File: src/rtl/motor_drive_pkg.sv
// Shared encodings and helpers for the motor_drive actuator stage.
package motor_drive_pkg;

  // FSM state encodings, also visible on state_o
  localparam logic [1:0] ST_IDLE  = 2'd0;
  localparam logic [1:0] ST_RUN   = 2'd1;
  localparam logic [1:0] ST_DEAD  = 2'd2;
  localparam logic [1:0] ST_FAULT = 2'd3;

  // Direction field dir_cmd_i[1:0]; 00/11 mean stop
  localparam logic [1:0] DIR_FWD = 2'b01;
  localparam logic [1:0] DIR_REV = 2'b10;

  // Steering field dir_cmd_i[3:2]; 00/11 mean straight
  localparam logic [1:0] STEER_LEFT  = 2'b01;
  localparam logic [1:0] STEER_RIGHT = 2'b10;

  // Speed ceiling while exactly one TMR module is flagged faulty
  localparam logic [3:0] DEGRADED_CAP = 4'd8;

  // Number of faulty modules that forces the latched safe stop
  localparam int FAULT_MIN = 2;

  function automatic logic [1:0] popcount3(input logic [2:0] v);
    return {1'b0, v[0]} + {1'b0, v[1]} + {1'b0, v[2]};
  endfunction

endpackage

File: src/rtl/motor_drive_pwm_channel.sv
// One H-bridge channel: level-vs-counter compare, direction gating and
// the registered a/b bridge outputs.
module pwm_channel
  import motor_drive_pkg::*;
#(
  parameter int PWM_BITS = 8
) (
  input  logic                clk,
  input  logic                rst,
  input  logic [PWM_BITS-1:0] pwm_cnt,
  input  logic [3:0]          level,
  input  logic [1:0]          dir,
  input  logic                run_en,
  output logic                a,
  output logic                b
);

  logic pwm;

  // pwm_cnt < (level << (PWM_BITS-4)) reduces to comparing the top nibble,
  // because the shifted threshold has all-zero low bits. Level 15 is full on.
  assign pwm = (level == 4'hF) || (pwm_cnt[PWM_BITS-1 -: 4] < level);

  // Register the gated bridge drives; a and b are mutually exclusive via dir
  always_ff @(posedge clk or posedge rst) begin
    if (rst) begin
      a <= 1'b0;
      b <= 1'b0;
    end else begin
      a <= pwm && (dir == DIR_FWD) && run_en;
      b <= pwm && (dir == DIR_REV) && run_en;
    end
  end

endmodule

File: src/rtl/motor_drive.sv
// Differential-drive actuator stage: ramped level, dead-time on reversal,
// degraded speed cap on one faulty module, latched safe stop on two or more.
module motor_drive
  import motor_drive_pkg::*;
#(
  parameter int PWM_BITS = 8,
  parameter int RAMP_DIV = 16,
  parameter int DEAD_CYC = 8
) (
  input  logic       clk,
  input  logic       rst,
  input  logic [3:0] speed_cmd_i,
  input  logic [3:0] dir_cmd_i,
  input  logic [2:0] fault_i,
  output logic       l_a_o,
  output logic       l_b_o,
  output logic       r_a_o,
  output logic       r_b_o,
  output logic [3:0] lvl_o,
  output logic [1:0] state_o
);

  localparam int PS_W = (RAMP_DIV > 1) ? $clog2(RAMP_DIV) : 1;
  localparam int DC_W = (DEAD_CYC > 1) ? $clog2(DEAD_CYC) : 1;
  localparam logic [PS_W-1:0] PS_LAST = PS_W'(RAMP_DIV - 1);
  localparam logic [DC_W-1:0] DC_LAST = DC_W'(DEAD_CYC - 1);

  logic [PWM_BITS-1:0] pwm_cnt;
  logic [PS_W-1:0]     presc;
  logic [DC_W-1:0]     dead_cnt;
  logic [1:0]          state;
  logic [1:0]          dir_q;
  logic [3:0]          lvl;

  logic [1:0] n_fault;
  logic       fault_hard;
  logic       fault_soft;
  logic       tick;
  logic [1:0] cmd_dir;
  logic [1:0] steer;
  logic       cmd_valid;
  logic       cmd_opp;
  logic [3:0] target_raw;
  logic [3:0] target;
  logic [3:0] lvl_l;
  logic [3:0] lvl_r;
  logic       run_en;

  assign cmd_dir    = dir_cmd_i[1:0];
  assign steer      = dir_cmd_i[3:2];
  assign n_fault    = popcount3(fault_i);
  assign fault_hard = (32'(n_fault) >= FAULT_MIN);
  assign fault_soft = (n_fault == 2'd1);
  assign tick       = (presc == PS_LAST);
  assign cmd_valid  = (cmd_dir == DIR_FWD) || (cmd_dir == DIR_REV);
  assign cmd_opp    = cmd_valid && (cmd_dir != dir_q);

  // A command in the other direction ramps down to 0 before any reversal
  assign target_raw = (cmd_dir == dir_q) ? speed_cmd_i : 4'd0;
  assign target     = (fault_soft && (target_raw > DEGRADED_CAP)) ? DEGRADED_CAP : target_raw;

  // The inner wheel of a turn runs at half level
  assign lvl_l = (steer == STEER_LEFT)  ? (lvl >> 1) : lvl;
  assign lvl_r = (steer == STEER_RIGHT) ? (lvl >> 1) : lvl;

  // Fault is folded in combinationally so the sampling edge already drives low
  assign run_en = (state == ST_RUN) && !fault_hard;

  assign lvl_o   = lvl;
  assign state_o = state;

  // Free-running PWM counter and ramp prescaler, independent of the FSM
  always_ff @(posedge clk or posedge rst) begin
    if (rst) begin
      pwm_cnt <= '0;
      presc   <= '0;
    end else begin
      pwm_cnt <= pwm_cnt + 1'b1;
      presc   <= tick ? '0 : presc + 1'b1;
    end
  end

  // Drive FSM with level ramp; a hard fault overrides every other transition
  always_ff @(posedge clk or posedge rst) begin
    if (rst) begin
      state    <= ST_IDLE;
      dir_q    <= DIR_FWD;
      lvl      <= 4'd0;
      dead_cnt <= '0;
    end else if (fault_hard) begin
      state    <= ST_FAULT;
      lvl      <= 4'd0;
      dead_cnt <= '0;
    end else begin
      case (state)
        ST_IDLE: begin
          lvl <= 4'd0;
          if (cmd_valid && (speed_cmd_i != 4'd0)) begin
            dir_q <= cmd_dir;
            state <= ST_RUN;
          end
        end
        ST_RUN: begin
          if ((lvl == 4'd0) && !cmd_valid) begin
            state <= ST_IDLE;
          end else if ((lvl == 4'd0) && cmd_opp) begin
            state    <= ST_DEAD;
            dead_cnt <= '0;
          end else if (tick) begin
            if (lvl < target) begin
              lvl <= lvl + 4'd1;
            end else if (lvl > target) begin
              lvl <= lvl - 4'd1;
            end
          end
        end
        ST_DEAD: begin
          // Commands are ignored here; the reversal always completes
          if (dead_cnt == DC_LAST) begin
            dir_q <= ~dir_q;
            state <= ST_RUN;
          end else begin
            dead_cnt <= dead_cnt + 1'b1;
          end
        end
        ST_FAULT: begin
          lvl <= 4'd0;
          if (speed_cmd_i == 4'd0) begin
            state <= ST_IDLE;
          end
        end
        default: state <= ST_IDLE;
      endcase
    end
  end

  pwm_channel #(.PWM_BITS(PWM_BITS)) u_left (
    .clk     (clk),
    .rst     (rst),
    .pwm_cnt (pwm_cnt),
    .level   (lvl_l),
    .dir     (dir_q),
    .run_en  (run_en),
    .a       (l_a_o),
    .b       (l_b_o)
  );

  pwm_channel #(.PWM_BITS(PWM_BITS)) u_right (
    .clk     (clk),
    .rst     (rst),
    .pwm_cnt (pwm_cnt),
    .level   (lvl_r),
    .dir     (dir_q),
    .run_en  (run_en),
    .a       (r_a_o),
    .b       (r_b_o)
  );

endmodule

File: config.mk
export PLATFORM = ihp-sg13g2
export DESIGN_NAME = motor_drive
export DESIGN_NICKNAME = d
export VERILOG_FILES = /design/src/rtl/motor_drive_pkg.sv /design/src/rtl/motor_drive_pwm_channel.sv /design/src/rtl/motor_drive.sv
export SDC_FILE = /design/constraint.sdc
export NUM_CORES = 1
export LEC_CHECK = 0
export ABC_CLOCK_PERIOD_IN_PS = 1950
export BUFFER_PORTS_ARGS = -buffer_cell sg13g2_buf_2
export CORE_UTILIZATION = 40
export DETAILED_ROUTE_END_ITERATION = 8
export SYNTH_ARGS = -nofsm -noshare
export SYNTH_HDL_FRONTEND = slang
export SYNTH_SLANG_ARGS = --single-unit
export TNS_END_PERCENT = 10
File: constraint.sdc
create_clock -name clk -period 1.95 [get_ports clk]
set_clock_uncertainty 0.2 [all_clocks]
set_input_delay 0.39 -clock clk [delete_from_list [all_inputs] [get_ports clk]]
set_output_delay 0.39 -clock clk [all_outputs]
set_load 0.1 [all_outputs]
==> summary.md, run 1 <==
| Metric | Value |
|---|---|
| ANT cells | 0 |
| Dpl ws | -4.36 ps |
| Multi-input logic area | 1690 um2 |
| DIE HEIGHT | 124 um |
| CP Launch Type | flop |
| Part of the cycle the worst path needs | 91.1% |
| Synthesis-to-layout area growth | 10.4% |
| HPWL after DPL | 4450 um |
| RR Endpoint | lvl_o[1] |
| Share of cells above drive strength 1 | 12.6% |
| Final-stage net count | 268 |
| Initial DRC Count | 69 |
| Largest net degree at the start of global routing | 9 |
| Gate Count Post-Synth | 218 |
| Total track usage | 5.07% |
| WL per Instance | 21.6 um |
| Finish-stage setup viols | 0 |
| Final GP Congestion | 0.467 |
| First-pass GRT wire length | 8960 um |
| Residual DRC count | 0 |
| Row cnt | 23 |
| Wl on Metal2 | 3180 um |
| Crit path max fanout | 7 |
| FMAX | 563 MHz |
| Die ar. | 15400 um2 |
| Syn_area_per_cell | 14.5 um2 |
| CTS tree | done |
| IO Pins | 23 |
| Area occupied by registers | 1320 um2 |
| Top post-synthesis cells by count | 27 x dfrbpq_1, 21 x nor2_1, 20 x o21ai_1 |
| Worst EP arrival | 1660 ps |
| Worst reg-to-reg path cell count | 9 |
| Via count | 1535 |
| Die Span X | 124 um |
| CTS resizes | 0 |
| RSZ-0062 raised after global routing | no |
| Minimum clock period after layout | 1780 ps |
| DR vias/cell | 6.04 |
| Nature of the critical path endpoint | flop |
| Final Total Pwr | 0.00146 W |
| Largest cells by area after synthesis | dfrbpq_1 42%, o21ai_1 5.7%, xnor2_1 5.5% |
| Initial DRT Pass Iterations | 4 |
| Syn Nets | 231 |
| Drt total wl | 5480 um |
| Synth top area share | 41.8% |
| Max VDD drop | 6450 uV |
| Synthesized cell area | 3170 um2 |
| Setup TNS | 0 ps |
| Slew headroom | 87.4% |
| Most frequent cell after synthesis | dfrbpq_1 |
| Clock tree buffer depth | 2 |
| Required @ worst endpoint | 1840 ps |
| Pwr Density | 419 nW/um2 |
| Pleak | 271 nW |
| Worst Hold Class | reg -> reg |
| Max-fanout violation count | 0 |
| Worst skew pair latency | 190 ps |
| Fillers | 494 |
| Setup CP Type | reg -> reg |
| Grt total ovfl | 0 |
| R2r setup slk | 170 ps |
| Setup Buffers After CTS | 0 |
| Initial antenna violation count | 0 |
| Post-synthesis register bit count | 27 |
| Worst R2R Start | lvl_o[3] |
| Status | complete, no violations |
| I/O Buffers | 22 |
| Yosys warns | 1 |
| Worst Hold Depth | 1 |
| Post-DP Area | 3420 um2 |
| Clk sinks | 27 |
| Final setup margin | 174 ps |
| Tap cells | 0 |
| Synth area leader | dfrbpq_1 |
| Hold endpoint | presc[1] |
| Slew @ Worst Pin | 316 ps |
| MaxCap Viol Count | 0 |
| ANT nets after route | 0 |
| Final instance area | 3490 um2 |
| Metal4 wire length | 101 um |
| Cts hold-fix bufs | 0 |
| Root buffer cell | buf_4 |
| Num CTS Buffers | 5 |
| Top Metal Used | Metal4 |
| Core ar. | 7680 um2 |
| Count of cell types in the netlist | 28 |
| Routed Metal3 length | 2200 um |
| Pins Over Slew Limit | 0 |
| Register area share after synthesis | 41.8% |
| Top FF cell, synth | dfrbpq_1 |
| HP Start | presc[1] |
| Final count of hold timing violations | 0 |
| Initial core utilization | 41.2% |
| # H-tree levels | 2 |
| Clock-pin slew on the worst setup and hold paths | 50 ps |
| Number of global-route vias before repair | 1534 |
## registers in the layout, indices dropped and copies added, names as in the netlist
register	count
lvl_o	4
presc	4
u_left.b	1
u_right.a	1
dead_cnt	3
pwm_cnt	8
u_right.b	1
dir_q	2
state_o	2
u_left.a	1
## routing by layer
metal	up-vias	GRT usage, %
Metal1	845	-
Metal2	673	13.8
Metal3	17	7.34
Metal4	0	0
Metal5	-	0
## through the flow
stage | util (%) | cells | hold WS (ps)
2_1_floorplan | - | 218 | 59.0
3_3_place_gp | 44.5 | 248 | 69.8
3_5_place_dp | 44.5 | 248 | 72.9
4_1_cts | 45.5 | 254 | 85.9
5_1_grt | 45.5 | 254 | 97.5
6_report | 45.5 | 254 | 85.0
## where the power goes
part           internal [W]  switching [W]
Clock             0.0000964       0.000114
Sequential         0.000800      0.0000423
Combinational      0.000160       0.000252
Total               0.00106       0.000408
## critical path, cell delays in order (launching register included)
cell,delay (ps)
dfrbpq_1,240
buf_1,140
nor2_1,180
inv_1,60
mux2_2,140
and4_2,110
o21ai_1,280
nor2_1,80
mux2_1,130
a21o_1,100
## layout make-up
cell class	count	area share, %
Multi-Input combinational cell	167	48.5
Sequential cell	27	37.9
Timing Repair Buffer	34	8.26
Inverter	20	3.17
Clock buffer	5	2.08
Clock inverter	1	0.156
## placed cells by master, fill, tap and decap left out
cell / netlist / routed
a21o_1: 9 / 9
a21oi_1: 12 / 12
a221oi_1: 1 / 1
a22oi_1: 7 / 7
and2_1: 5 / 5
and4_2: 1 / 1
buf_1: 2 / 11
buf_2: 1 / 23
buf_4: 1 / 5
dfrbpq_1: 27 / 27
inv_1: 19 / 20
inv_2: 1 / 1
mux2_1: 6 / 6
mux2_2: 1 / 1
nand2_1: 17 / 17
nand2b_1: 8 / 8
nand3_1: 11 / 11
nand3b_1: 2 / 2
nand4_1: 8 / 8
nor2_1: 21 / 21
nor2_2: 1 / 1
nor2b_1: 3 / 3
nor3_1: 5 / 5
nor4_1: 5 / 5
o21ai_1: 20 / 20
or2_1: 7 / 7
xnor2_1: 12 / 12
xor2_1: 5 / 5
## worst max-delay path by stage
stage                       from       end
floorplan               lvl_o[3]  lvl_o[1]
global placement    dir_cmd_i[1]  lvl_o[1]
detailed placement  dir_cmd_i[1]  lvl_o[1]
CTS                     lvl_o[3]  lvl_o[1]
global route            lvl_o[3]  lvl_o[2]
finish                  lvl_o[3]  lvl_o[1]
## cell families (layout without fill, tap and decap cells)
kind of cell | Yosys count | count (layout) | synth area share (%)
XOR/XNOR | 17 | 17 | 7.79
AND/OR/NAND/NOR | 94 | 94 | 26.0
buffers and inverters | 24 | 60 | 4.70
flip-flops | 27 | 27 | 41.8
AO/OA/AOI/OAI | 49 | 49 | 15.6
multiplexers | 7 | 7 | 4.07
Note: power is estimated with default switching activity, not from simulation.
==> run 2: changes to the inputs <==
Settings changed: CORE_ASPECT_RATIO set to 0.9.
==> run 2 against run 1 <==
Setup slack improved by 46 ps. Die area about the same. Clock power about the same. Worst hold slack got worse by 1.7 ps. Flip-flop and latch count unchanged. Core utilization increased by 1.7 points. Fmax increased by 2.7%. Combinational power decreased by 1%. Via count decreased by 3.6%. First-iteration DRC count decreased by 19%. Power about the same. Critical endpoint unchanged. Non-clock buffer count unchanged.
==> summary.md, run 2 (synthesis results as in run 1) <==
| Metric | Value |
|---|---|
| Status | complete, no violations |
| Slowest cell on crit path | dfrbpq_1 |
| DIE HEIGHT | 119 um |
| Metal4 wire length | 27 um |
| Part of the cycle the worst path needs | 88.7% |
| First-pass GRT wire length | 9110 um |
| # H-tree levels | 2 |
| Critical path launch point | dir_q[1] |
| Routed Metal3 length | 2400 um |
| Initial DRT Pass Iterations | 4 |
| Final-stage net count | 268 |
| Slew @ Worst Pin | 248 ps |
| Setup Buffers After CTS | 0 |
| IO Pins | 23 |
| Required @ worst endpoint | 1830 ps |
| Worst R2R Start | dir_q[1] |
| Initial antenna violation count | 0 |
| Multi-input logic area | 1690 um2 |
| Synthesis-to-layout area growth | 10.3% |
| Largest Register | pwm_cnt |
| Final GP Congestion | 0.468 |
| Final instance area | 3490 um2 |
| Commonest non-fill, non-tap cell in the layout | dfrbpq_1 |
| I/O Buffers | 22 |
| R2r setup slk | 220 ps |
| Worst EP arrival | 1610 ps |
| Clock tree buffer depth | 2 |
| Post-DP Area | 3410 um2 |
| Pins Over Slew Limit | 0 |
| HP Start | presc[2] |
| WL per Instance | 21.4 um |
| FMAX | 578 MHz |
| Pwr Density | 419 nW/um2 |
| Worst path cell trace | xor2_1 -> nor2_2 -> mux2_2 -> nand4_1 -> a21oi_1 -> xnor2_1 -> mux2_1 -> a21o_1 |
| Cts hold-fix bufs | 0 |
| Initial DRC Count | 56 |
| Residual DRC count | 0 |
| Final count of hold timing violations | 0 |
| Initial core utilization | 42.8% |
| MaxCap Viol Count | 0 |
| CTS resizes | 0 |
| Setup CP Type | reg -> reg |
| Drt total wl | 5450 um |
| Pleak | 252 nW |
| Final Total Pwr | 0.00146 W |
| ANT nets after route | 0 |
| Slew headroom | 90.1% |
| Worst skew pair latency | 190 ps |
| Share of cells above drive strength 1 | 12.2% |
| Crit path max-delay family | multiplexers |
| Crit path max fanout | 7 |
| Fillers | 472 |
| Max-fanout violation count | 0 |
| Commonest non-fill, non-tap cells in the layout | 27 x dfrbpq_1, 22 x buf_2, 21 x nor2_1 |
| Clock-pin slew on the worst setup and hold paths | 50 ps |
| Nature of the critical path endpoint | flop |
| Tap cells | 0 |
| Num CTS Buffers | 5 |
| ANT cells | 0 |
| Die Span X | 129 um |
| Finish-stage setup viols | 0 |
| Setup TNS | 0 ps |
| CTS tree | done |
| Post-Layout Cell Count | 254 |
| Worst path bufs/invs | 0 |
| Core ar. | 7390 um2 |
| Clk sinks | 27 |
| Via count | 1480 |
| Row cnt | 21 |
| CP peak stage delay | 260 ps |
| Grt total ovfl | 0 |
| CP Launch Type | flop |
| Largest net degree at the start of global routing | 9 |
| Root buffer cell | buf_4 |
| HPWL after DPL | 4470 um |
| Minimum clock period after layout | 1730 ps |
| DR vias/cell | 5.83 |
| Max VDD drop | 4160 uV |
| Max reg flops | 8 |
| RSZ-0062 raised after global routing | no |
| Number of global-route vias before repair | 1521 |
| Placed cells | 248 |
| Total track usage | 5.16% |
| Area occupied by registers | 1320 um2 |
| Worst Hold Class | reg -> reg |
| Wl on Metal2 | 3020 um |
| Die ar. | 15400 um2 |
[run 2: changes by cell type in the layout (fill, tap and decap cells not counted)]
cell / previous run / this run
buf_2: 23 / 22
buf_1: 11 / 12
[run 2: worst reg2reg max path: stages, from the launching register on]
cell and delay (ps):
dfrbpq_1 260, xor2_1 180, nor2_2 110, mux2_2 160, nand4_1 140, a21oi_1 160, xnor2_1 130, mux2_1 180
a21o_1 100
[run 2: cell type report]
cell class              count  area share (%)
clock buffers               5            2.08
clock inverters             1           0.156
inverters                  20            3.17
multi-input cells         167            48.5
flip-flops and latches     27            37.9
repair buffers             34            8.21
[run 2: per-stage QoR]
| step | util (%) | hold WS, ps | setup slack [ps] |
|---|---|---|---|
| 2_1_floorplan | - | 59.0 | 11.2 |
| 3_3_place_gp | 46.2 | 69.2 | 74.6 |
| 3_5_place_dp | 46.2 | 73.1 | 53.4 |
| 4_1_cts | 47.3 | 88.0 | 256 |
| 5_1_grt | 47.3 | 101 | 71.1 |
| 6_report | 47.3 | 83.3 | 220 |
[run 2: power breakdown]
part	switching [W]	internal, W
clock network	0.000111	0.0000963
logic	0.000249	0.000158
registers	0.0000475	0.000800
total	0.000408	0.00105
[run 2: final timing paths]
kind                            cells past startpoint          to
worst max register to register                      8    lvl_o[1]
worst min-delay path                                1    presc[2]
worst min register to register                      1    presc[2]
min in group asynchronous                           2    presc[0]
worst max-delay path                                8    lvl_o[1]
max in group asynchronous                           3  pwm_cnt[3]
[run 2: layer usage]
layer | up-vias | share of wire [%] | global-route usage (%)
Metal1 | 844 | - | -
Metal2 | 632 | 55 | 12.7
Metal3 | 4 | 44 | 8.42
Metal4 | 0 | 0.50 | 0
Metal5 | - | 0 | 0
==> run 3: changes to the inputs <==
Settings changed: REMOVE_ABC_BUFFERS set to 1.
==> run 3 against run 2 <==
Power fell by 0.45%. Design area is 0.21% higher. Sequential power is essentially flat. Critical path depth is 2 higher. Clock-buffer cell count unchanged. Flip-flop and latch count did not move. Core utilization up 0.098 points. Global-route usage hardly changed. Critical path type is now in -> reg. Largest power group unchanged. Highest routed layer is now Metal5.
==> summary.md, run 3 (synthesis results as in run 1) <==
| Metric | Value |
|---|---|
| Status | complete, no violations |
| Die ar. | 15400 um2 |
| RSZ-0062 raised after global routing | no |
| Pins Over Slew Limit | 0 |
| Commonest non-fill, non-tap cells in the layout | 27 x dfrbpq_1, 22 x buf_2, 21 x nor2_1 |
| I/O Buffers | 22 |
| Worst skew pair latency | 190 ps |
| Clock-pin slew on the worst setup and hold paths | 50 ps |
| DR vias/cell | 6.00 |
| HP Start | presc[3] |
| ANT cells | 0 |
| MaxCap Viol Count | 0 |
| Drt total wl | 5310 um |
| Setup Buffers After CTS | 0 |
| Routed Metal3 length | 2610 um |
| ANT nets after route | 0 |
| Pwr Density | 416 nW/um2 |
| Critical path launch point | dir_cmd_i[1] |
| Total track usage | 5.13% |
| Max-fanout violation count | 0 |
| Worst EP arrival | 1590 ps |
| Fillers | 461 |
| Placed cells | 249 |
| Minimum clock period after layout | 1710 ps |
| Share of cells above drive strength 1 | 12.2% |
| R2r setup slk | 250 ps |
| Cts hold-fix bufs | 0 |
| FMAX | 586 MHz |
| Die Span X | 129 um |
| Largest net degree at the start of global routing | 9 |
| Largest Register | pwm_cnt |
| CP Launch Type | primary input |
| Worst reg-to-reg path cell count | 8 |
| Metal4 wire length | 64 um |
| Commonest non-fill, non-tap cell in the layout | dfrbpq_1 |
| DIE HEIGHT | 119 um |
| First-pass GRT wire length | 9010 um |
| HPWL after DPL | 4300 um |
| Final-stage net count | 269 |
| RR Endpoint | lvl_o[2] |
| Initial core utilization | 42.8% |
| WL per Instance | 20.8 um |
| Wl on Metal2 | 2620 um |
| Max VDD drop | 4580 uV |
| Crit path max fanout | 7 |
| Num CTS Buffers | 5 |
| Nature of the critical path endpoint | flop |
| Number of global-route vias before repair | 1596 |
| # H-tree levels | 2 |
| Final count of hold timing violations | 0 |
| Slew @ Worst Pin | 221 ps |
| Synthesis-to-layout area growth | 10.5% |
| Initial DRC Count | 109 |
| Tap cells | 0 |
| Worst Setup EP | lvl_o[3] |
| Finish-stage setup viols | 0 |
| Residual DRC count | 0 |
| Via count | 1530 |
| Layout Utilization | 47.3% |
| Clock tree buffer depth | 2 |
| Part of the cycle the worst path needs | 87.5% |
| Initial DRT Pass Iterations | 4 |
| CTS resizes | 0 |
| Post-Layout Cell Count | 255 |
| Grt total ovfl | 0 |
| Setup CP Type | in -> reg |
| Slew headroom | 91.2% |
| Initial antenna violation count | 0 |
| CTS tree | done |
| Max reg flops | 8 |
| Clk sinks | 27 |
| Worst R2R Start | dir_q[1] |
| Root buffer cell | buf_4 |
| Pleak | 253 nW |
| Worst Hold Class | reg -> reg |
| Row cnt | 21 |
| Setup TNS | 0 ps |
| Required @ worst endpoint | 1830 ps |
| Core ar. | 7390 um2 |
| IO Pins | 23 |
| Final GP Congestion | 0.490 |
==> run 3: cell count changes in the layout (fill, tap and decap cells not counted) <==
cell	before	now
buf_1	12	13
==> run 3: layout make-up <==
type / instances / area, um2 / share of cell area, %
Timing Repair Buffer: 35 / 294 / 8.40
Inverter: 20 / 111 / 3.16
Clock inverter: 1 / 5.44 / 0.156
Clock buffer: 5 / 72.6 / 2.07
Multi-Input combinational cell: 167 / 1690 / 48.4
Sequential cell: 27 / 1320 / 37.8
==> run 3: report_power, final <==
group          internal, W  switching, W  total (W)
Clock            0.0000963      0.000108   0.000204
Combinational     0.000159      0.000247   0.000406
Sequential        0.000800     0.0000451   0.000846
Total              0.00106      0.000400    0.00146
==> run 3: how the worst min path moves through the flow <==
| stage | to | slack [ps] | depth (start not counted) |
|---|---|---|---|
| finish | presc[3] | 80 | 1 |
| global route | presc[3] | 100 | 1 |
| CTS | presc[3] | 90 | 1 |
| detailed placement | presc[3] | 70 | 1 |
| global placement | pwm_cnt[6] | 70 | 1 |
| floorplan | presc[1] | 60 | 1 |
==> run 3: critical path, cell delays in order <==
cell and delay, ps:
buf_2 80, xor2_1 120, nor2_2 150, mux2_2 220, and4_2 120, o21ai_1 90
buf_1 150, nor2_1 60, mux2_1 110, a21o_1 100
==> run 3: metal layers <==
layer | track usage, % | part of all wire [%]
Metal5 | 0 | 0.41
Metal4 | 0 | 1.2
Metal3 | 9.15 | 49
Metal2 | 11.6 | 49
==> run 3: stage by stage <==
stage / instance area, um2 / setup slack [ps] / hold WS (ps) / total power, W
6_report: 3500 / 244 / 81.6 / 0.00146
3_3_place_gp: 3420 / 70.4 / 70.0 / 0.00126
4_1_cts: 3500 / 242 / 85.4 / 0.00147
3_5_place_dp: 3420 / 55.3 / 71.9 / 0.00126
2_1_floorplan: 3130 / 20.8 / 59.0 / 0.00117
5_1_grt: 3500 / 66.2 / 105 / 0.00154
